File: src/rtl/if_stage.sv
// Instruction-fetch stage: owns the fetch PC, issues one outstanding
// instruction-memory request at a time, buffers a response that arrives while
// ID is stalled in a one-entry skid, and loads the IF/ID pipeline register.
// Ports:
//   clk, rst_n                      clock, async active-low reset
//   pc_stall, if_stall, if_flush    controller hazard controls
//   branch_taken, branch_target     EX-stage redirect
//   imem_req, imem_addr             memory request (combinational)
//   imem_rvalid, imem_rdata         memory response (in order)
//   if_pc, if_insn, if_valid,
//   if_exp_misalign                 IF/ID register (registered)
module if_stage #(
  parameter logic [31:0] RESET_PC = 32'h0000_0000,
  parameter logic [31:0] NOP_INSN = 32'h0000_0013
) (
  input  logic        clk,
  input  logic        rst_n,
  input  logic        pc_stall,
  input  logic        if_stall,
  input  logic        if_flush,
  input  logic        branch_taken,
  input  logic [31:0] branch_target,
  output logic        imem_req,
  output logic [31:0] imem_addr,
  input  logic        imem_rvalid,
  input  logic [31:0] imem_rdata,
  output logic [31:0] if_pc,
  output logic [31:0] if_insn,
  output logic        if_valid,
  output logic        if_exp_misalign
);

  localparam int unsigned XLEN = 32;

  typedef enum logic [2:0] {
    ST_BOOT,
    ST_IDLE,
    ST_WAIT,
    ST_WAIT_DISCARD,
    ST_EXP
  } state_e;

  state_e            state_q, state_d;
  logic [XLEN-1:0]   fetch_pc_q, fetch_pc_d;
  logic [XLEN-1:0]   req_pc_q, req_pc_d;
  logic              skid_valid_q, skid_valid_d;
  logic [XLEN-1:0]   skid_pc_q, skid_pc_d;
  logic [XLEN-1:0]   skid_insn_q, skid_insn_d;
  logic              pend_mis_q, pend_mis_d;
  logic [XLEN-1:0]   if_pc_q, if_pc_d;
  logic [XLEN-1:0]   if_insn_q, if_insn_d;
  logic              if_valid_q, if_valid_d;
  logic              if_exp_q, if_exp_d;

  logic issue;
  logic accept;
  logic tgt_mis;
  logic redirect_in_flight;
  logic defer_done;

  // Request issue and response classification
  always_comb begin
    issue = ((state_q == ST_IDLE) || (state_q == ST_WAIT && imem_rvalid)) &&
            !pc_stall && !if_stall && !skid_valid_q && !branch_taken && !if_flush;
    accept             = (state_q == ST_WAIT) && imem_rvalid;
    tgt_mis            = |branch_target[1:0];
    // A redirect while the old response is still in flight must drop it later
    redirect_in_flight = (state_q == ST_WAIT) && !imem_rvalid;
    // Misaligned redirect whose exception entry waited for the dropped response
    defer_done         = (state_q == ST_WAIT_DISCARD) && imem_rvalid && pend_mis_q;
  end

  assign imem_req  = issue;
  assign imem_addr = fetch_pc_q;

  // Next-state logic for FSM, PCs, skid and IF/ID
  always_comb begin
    state_d      = state_q;
    fetch_pc_d   = fetch_pc_q;
    req_pc_d     = req_pc_q;
    skid_valid_d = skid_valid_q;
    skid_pc_d    = skid_pc_q;
    skid_insn_d  = skid_insn_q;
    pend_mis_d   = pend_mis_q;
    if_pc_d      = if_pc_q;
    if_insn_d    = if_insn_q;
    if_valid_d   = if_valid_q;
    if_exp_d     = if_exp_q;

    if (branch_taken) begin
      fetch_pc_d   = branch_target;
      skid_valid_d = 1'b0;
      pend_mis_d   = redirect_in_flight && tgt_mis;
      if (redirect_in_flight) begin
        state_d = ST_WAIT_DISCARD;
      end else if (tgt_mis) begin
        state_d = ST_EXP;
      end else begin
        state_d = ST_IDLE;
      end
      if (tgt_mis && !redirect_in_flight) begin
        if_valid_d = 1'b1;
        if_exp_d   = 1'b1;
        if_pc_d    = branch_target;
        if_insn_d  = NOP_INSN;
      end else begin
        if_valid_d = 1'b0;
        if_exp_d   = 1'b0;
        if_insn_d  = NOP_INSN;
      end
    end else begin
      unique case (state_q)
        ST_BOOT:         state_d = ST_IDLE;
        ST_IDLE:         if (issue) state_d = ST_WAIT;
        ST_WAIT:         if (imem_rvalid && !issue) state_d = ST_IDLE;
        ST_WAIT_DISCARD: begin
          if (imem_rvalid) begin
            state_d    = pend_mis_q ? ST_EXP : ST_IDLE;
            pend_mis_d = 1'b0;
          end
        end
        ST_EXP:          state_d = ST_EXP;
        default:         state_d = ST_BOOT;
      endcase

      if (issue) begin
        req_pc_d   = fetch_pc_q;
        fetch_pc_d = XLEN'(fetch_pc_q + 32'd4);
      end

      // Response arriving while ID cannot take it is parked in the skid
      if (accept && (if_stall || skid_valid_q)) begin
        skid_valid_d = 1'b1;
        skid_pc_d    = req_pc_q;
        skid_insn_d  = imem_rdata;
      end

      if (defer_done) begin
        if_valid_d = 1'b1;
        if_exp_d   = 1'b1;
        if_pc_d    = fetch_pc_q;
        if_insn_d  = NOP_INSN;
      end else if (if_flush) begin
        if_valid_d = 1'b0;
        if_exp_d   = 1'b0;
        if_insn_d  = NOP_INSN;
      end else if (if_stall) begin
        if_valid_d = if_valid_q;
      end else if (skid_valid_q) begin
        if_valid_d   = 1'b1;
        if_exp_d     = 1'b0;
        if_pc_d      = skid_pc_q;
        if_insn_d    = skid_insn_q;
        skid_valid_d = 1'b0;
      end else if (accept) begin
        if_valid_d = 1'b1;
        if_exp_d   = 1'b0;
        if_pc_d    = req_pc_q;
        if_insn_d  = imem_rdata;
      end else begin
        if_valid_d = 1'b0;
        if_exp_d   = 1'b0;
        if_insn_d  = NOP_INSN;
      end
    end
  end

  // State registers
  always_ff @(posedge clk or negedge rst_n) begin
    if (!rst_n) begin
      state_q      <= ST_BOOT;
      fetch_pc_q   <= RESET_PC;
      req_pc_q     <= '0;
      skid_valid_q <= 1'b0;
      skid_pc_q    <= '0;
      skid_insn_q  <= '0;
      pend_mis_q   <= 1'b0;
      if_pc_q      <= '0;
      if_insn_q    <= NOP_INSN;
      if_valid_q   <= 1'b0;
      if_exp_q     <= 1'b0;
    end else begin
      state_q      <= state_d;
      fetch_pc_q   <= fetch_pc_d;
      req_pc_q     <= req_pc_d;
      skid_valid_q <= skid_valid_d;
      skid_pc_q    <= skid_pc_d;
      skid_insn_q  <= skid_insn_d;
      pend_mis_q   <= pend_mis_d;
      if_pc_q      <= if_pc_d;
      if_insn_q    <= if_insn_d;
      if_valid_q   <= if_valid_d;
      if_exp_q     <= if_exp_d;
    end
  end

  assign if_pc           = if_pc_q;
  assign if_insn         = if_insn_q;
  assign if_valid        = if_valid_q;
  assign if_exp_misalign = if_exp_q;

endmodule

File: config.mk
export PLATFORM = asap7
export DESIGN_NAME = if_stage
export DESIGN_NICKNAME = d
export VERILOG_FILES = /design/src/rtl/if_stage.sv
export SDC_FILE = /design/constraint.sdc
export NUM_CORES = 1
export LEC_CHECK = 0
export ABC_AREA = 1
export BUFFER_PORTS_ARGS = -buffer_cell BUFx2_ASAP7_75t_R
export CORE_AREA = 1 1 19.3 19.5
export CORNER = TC
export CTS_CLUSTER_DIAMETER = 8
export CTS_CLUSTER_SIZE = 16
export DETAILED_ROUTE_END_ITERATION = 16
export DIE_AREA = 0 0 20.3 20.5
export HOLD_SLACK_MARGIN = 5.0
export PLACE_DENSITY = 0.77
export SLEW_MARGIN = 20
export SYNTH_ARGS = -nofsm -noshare
export SYNTH_HDL_FRONTEND = slang
export SYNTH_SLANG_ARGS = --single-unit
File: constraint.sdc
# times in ps, capacitances in fF
create_clock -name clk -period 310 [get_ports clk]
set_clock_uncertainty 20 [all_clocks]
set_input_delay 15.5 -clock clk [delete_from_list [all_inputs] [get_ports clk]]
set_output_delay 15.5 -clock clk [all_outputs]
set_load 10 [all_outputs]
After elaboration in Yosys (flattened, before gate mapping)

Index checks and enable logic that the tools add are counted.

Logic and storage cells: 101
Output and inout port bits: 99
Flip-flop bits (word level): 199
Input bits: 71

Mux-type cells: 43
Bitwise operators: 1
Reduce and logical (&&, ||, !) cells: 34
Add/subtract/negate cells: 1
Equal/unequal tests: 11

Operators with widths:

| operator                                            | count |
|---|---|
| two-way mux 32 bit                                  | 15 |
| adder 32 x 3 -> 32 bit, second input constant       | 1 |
| two-way mux 3 bit                                   | 7 |
| two-way mux 1 bit                                   | 20 |
| one-hot mux 3 bit (5 select lines)                  | 1 |
| logical AND 1 bit                                   | 13 |
| logical NOT 1 bit                                   | 8 |
| equality test 3 x 2 -> 1 bit, second input constant | 2 |
| != test 3 x 1 -> 1 bit, second input constant       | 2 |
| != test 3 bit, second input constant                | 2 |
| AND reduction 2 bit                                 | 3 |
| nonzero test 2 bit                                  | 3 |
| != test 4 x 1 -> 1 bit, second input constant       | 1 |
| AND reduction 4 bit                                 | 1 |
| nonzero test 4 bit                                  | 1 |
| equality test 3 x 1 -> 1 bit, second input constant | 1 |
| equality test 3 bit, second input constant          | 1 |
| logical NOT 3 bit                                   | 1 |
| != test 3 x 2 -> 1 bit, second input constant       | 1 |
| AND reduction 3 bit                                 | 1 |
| logical OR 1 bit                                    | 2 |
| != test 2 x 1 -> 1 bit, second input constant       | 1 |
| OR reduction 2 bit                                  | 1 |
| inverter 1 bit                                      | 1 |

Depth between registers and ports, before layout

Depth in word-level cells: 13
Depth in mapped cells: 11

Least setup slack after synthesis

Ideal clock, no wire load.

Path kind: register to register
Start: register state_q[0]
End: register fetch_pc_q[17] (netlist: imem_addr[17])
Setup time: 28.0 ps
Cell stages (with the launch flop): 8
Period minus slack after synthesis: 319.0 ps
Arrival time: 271.0 ps
Path slack: -9.0 ps
Data required time: 262.0 ps
Path through: DFFASRHQNx1 > INVx2 > AND3x1 > OAI21x1 > BUFx6f > BUFx3 > AO21x1 > OAI21x1

Word-level cells in the longest chain between the ends: 9

Ends and longest elaborated chain:

| item                             | line | RTL |
|---|---|---|
| from (decl)                      | 43   | `state_e state_q, state_d;` |
| from (signal assigned)           | 183  | `state_q <= state_d;` |
| equality test 3 x 2 -> 1 bit     | 63   | `issue = ((state_q == ST_IDLE) \|\| (state_q == ST_WAIT && imem_rvalid)) &&` |
| logical AND 1 bit                | 63   |  |
| logical OR 1 bit *               | 63   |  |
| logical AND 1 bit *              | 63   |  |
| logical AND 1 bit * (4 in a row) | 64   | `!pc_stall && !if_stall && !skid_valid_q && !branch_taken && !if_flush;` |
| nonzero test 2 bit (no line) *   | --   |  |
| to (signal assigned)             | 184  | `fetch_pc_q <= fetch_pc_d;` |
| to (decl)                        | 44   | `logic [XLEN-1:0] fetch_pc_q, fetch_pc_d;` |

Every way passes the cells marked *; elsewhere a longest branch is shown, timed or not.
A chain may end at the register's enable or synchronous reset.

Worst setup path after layout

Start: register state_q[0]
End: register if_pc_q[20] (netlist: if_pc[20])

Word-level cells in the longest chain between the ends: 6

Ends and longest elaborated chain:

| item                             | line   | RTL |
|---|---|---|
| equality test 3 x 2 -> 1 bit     | 65, 68 |  |
| logical AND 1 bit                | 68     | `redirect_in_flight = (state_q == ST_WAIT) && !imem_rvalid;` |
| logical NOT 1 bit                | 101    | `if (tgt_mis && !redirect_in_flight) begin` |
| logical AND 1 bit                | 101    |  |
| != test 2 x 1 -> 1 bit (no line) | --     |  |
| AND reduction 4 bit (no line)    | --     |  |
| to (signal assigned)             | 190    | `if_pc_q <= if_pc_d;` |
| to (decl)                        | 50     | `logic [XLEN-1:0] if_pc_q, if_pc_d;` |

Several ways; a longest one is shown, not always the timed one.

==> metrics <==
Critical Path AT around 380 ps; Setup WS post-layout -24.1 ps; drt pass-1 iters 4; Critical-path top delay cell DFFASRHQNx1; Yosys cell types 31; Slew Viols, Final 0; number of global-route vias before repair between 10000 and 15000; vias per cell 6.65; PD cells 12200 nW/um^2; crit start category register; largest family of logic cells by synthesized area simple AND/OR/NAND/NOR gates; hold slack between 10 and 15 ps; starting density of the core 52.9%; DRC Markers 0; endpoints failing hold 0; Hold Path Class in -> reg; YS warnings 1; #FFs+latches synth 199; WP buf/inv 5; worst setup path start state_q[0]; FF+latch area 75.4 um^2; remaining antenna violation count 0; Avg Inst Size Synth roughly 0.13 um^2; fillcell total 1481; first-pass GRT wire length 6750 um; worst-path maximum fanout 6; Simple-Gate Fraction of Synth Area 26.4%; Leak 201 nW; Die Y 20.5 um; H-tree levels 4; failing checks setup timing; Synth Instances around 1400; period utilisation layout 108%; CTS sink cnt around 200; Slew Limit Headroom 57.0%; Clock transition at path regs 19 ps; Buffers on Ports 169; adder-cell area share of the yosys netlist 0%; xor/xnor share of the synthesized area 0.996%; CP Cell Sequence BUFx3 -> BUFx4f -> NOR3x1 -> BUFx3 -> NAND3x2 -> AND2x4 -> AOI21x1 -> BUFx6f -> BUFx12f -> NAND2x2 -> NAND2x1; post-synthesis compound-gate area fraction 21.6%; mapped cell area 177 um^2; die area between 400 and 500 um^2; top-count cell post-synth NAND2x1; Final HPWL DP roughly 2700 um; status finished with violations; Top delay family on crit path buffers and inverters; pin count of the biggest net entering global routing a little under 100; CP required 359 ps; Setup crit end kind register; Reg-to-Reg Start state_q[0]; final wirelength 4600 um; Multi-input gate area about 88 um^2; global-route M2 utilization 28.2%; post-synth top area cell DFFASRHQNx1; maximum capacitance violations 0; NumNets Final 2158; TritonCTS Buffers 17; RSZ-0062 raised after global routing yes; Seq/Total Area, Yosys 42.6%; RePlAce Congestion 0.602; maximum clock path buffer count 2; M3 GRT Util between 20% and 30%; most instantiated cells after synthesis 241 x NAND2x1, 199 x DFFASRHQNx1, 173 x INVx1, 155 x OA21x2, 142 x NOR2x1; initial drt markers 264; most used cell, CP BUFx3; global routing's busiest layer M2; top cells by area, synth DFFASRHQNx1 43%, NAND2x1 12%, OA21x2 8.9%; CTS tree built; Clock Latency Late Sink roughly 90 ps; DR vias 14869; drt wl/cell between 2 and 2.5 um; Core Box Area 335 um^2; Setup violations, final between 100 and 150; CP max stage delay roughly 63 ps; CP Class reg -> reg; row cnt 68; Overflow after GRT 0; P&R area growth vs syn 36.7%; Least-Margin Pin Slew 138 ps; Max Freq ~3 GHz; Tmin final between 300 and 400 ps; Synth async-reset ratio between 90% and 100%; share of cells above drive strength 1 43.8%; ANT cells 0; CTS root buffer BUFx4; Hold Path Origin branch_target[16]; flop2flop setup slack -24 ps; IO Count 170; Chip Width 20.3 um; Worst IR Drop VDD 4930 uV; Synth Flop Type DFFASRHQNx1; M4 usage 3.45%; Synth top area share 42.6%; Setup WS pre-CTS -5.04 ps; total global routing track utilization 12.6%
[cells by family (layout without fill, tap and decap cells)]
| group | after synthesis | count (layout) |
|---|---|---|
| and+or+nand+nor | 510 | 510 |
| AOI/OAI and AO/OA | 372 | 372 |
| xor gates and xnor gates | 11 | 11 |
| other | 1 | 199 |
| buffers and inverters | 263 | 809 |
| DFF | 199 | 199 |
[registers in the layout, indices dropped and copies added, names as in the netlist, 3 cells and up]
name         flops
if_insn         32
if_pc           32
imem_addr       32
req_pc_q        32
skid_insn_q     32
skid_pc_q       32
state_q          3
[repair_timing]
item,in CTS,in global routing
endpoints found under the setup margin,54,134
pin swaps,11,15
hold buffers,313,0
cloned,1,19
hold endpoints to repair,334,0
setup buffers,10,23
[area by class of cell]
class / count / area share [%]
inverters: 179 / 3.33
clock inverters: 13 / 0.824
tie cells: 199 / 3.59
flip-flops and latches: 199 / 31.1
clock buffers: 19 / 1.50
well taps: 136 / 1.64
repair buffers: 598 / 21.5
multi-input cells: 893 / 36.5
[path summary, 6_finish.rpt]
check,cells past startpoint,to
hold reg to reg,2,skid_pc_q[20]
setup / recovery,11,if_pc[20]
max in group asynchronous,8,if_insn[1]
min in group asynchronous,7,skid_insn_q[30]
hold / removal,8,imem_addr[16]
setup reg to reg,11,if_pc[20]
[report_power, final]
part	switching, mW	internal, mW	leakage (nW)	total [mW]
Combinational	0.676	0.586	159	1.26
Sequential	0.149	0.966	34.2	1.11
Clock	0.314	0.269	7.14	0.583
[worst reg2reg max path, stage by stage (launching register included)]
cell and delay [ps]:
DFFASRHQNx1 63, BUFx3 27, BUFx4f 21, NOR3x1 17
BUFx3 23, NAND3x2 18, AND2x4 27, AOI21x1 14
BUFx6f 26, BUFx12f 23, NAND2x2 22, NAND2x1 13
[metrics by stage]
step	util (%)	cells	total power, mW	cell area [um^2]	TNS (ps)
final	72.3	2236	2.96	242	-1916
after global routing	72.3	2236	3.04	242	-2717
after CTS	69.7	2197	2.90	234	-592
after detailed placement	60.5	1841	2.24	203	-27.8
after global placement	60.5	1841	2.23	203	0
after floorplan	-	1554	2.06	186	-103
[cell usage in the layout (no fill, tap or decap), types with 2 or more instances in the layout]
cell          Yosys  final
DFFASRHQNx1     199    199
BUFx4f            4      5
NAND2x1         241    235
NOR3x1            4      4
AO21x1          103    103
INVx3             1      3
OAI21x1          96     96
NAND3x1          18     17
BUFx4             0      3
BUFx6f            6     26
OR3x1             5      5
INVx4             1      4
OA21x2          155    155
BUFx16f           0      3
TIEHIx1           1    199
CKINVDCx5p33      0      3
BUFx10            0     19
NOR2x2            3     12
NOR2x1          142    133
INVx1           173    166
NAND2x2           4     10
AND2x2           83     75
AND3x1            6      5
INVx6             0      6
AOI21x1          15     15
XOR2x2           10     10
INVx2             4     10
BUFx3            13     58
AND2x4            0      8
AND4x1            2      2
BUFx12f           0     19
BUFx12            0      2
BUFx2            61    479
[layer usage]
layer	part of all wire [%]	wire length, um
M6	0	0
M4	14	653
M2	32	1470
M5	2.5	114
M3	51	2360
M7	0	0
Note: power is estimated with default switching activity, not from simulation.
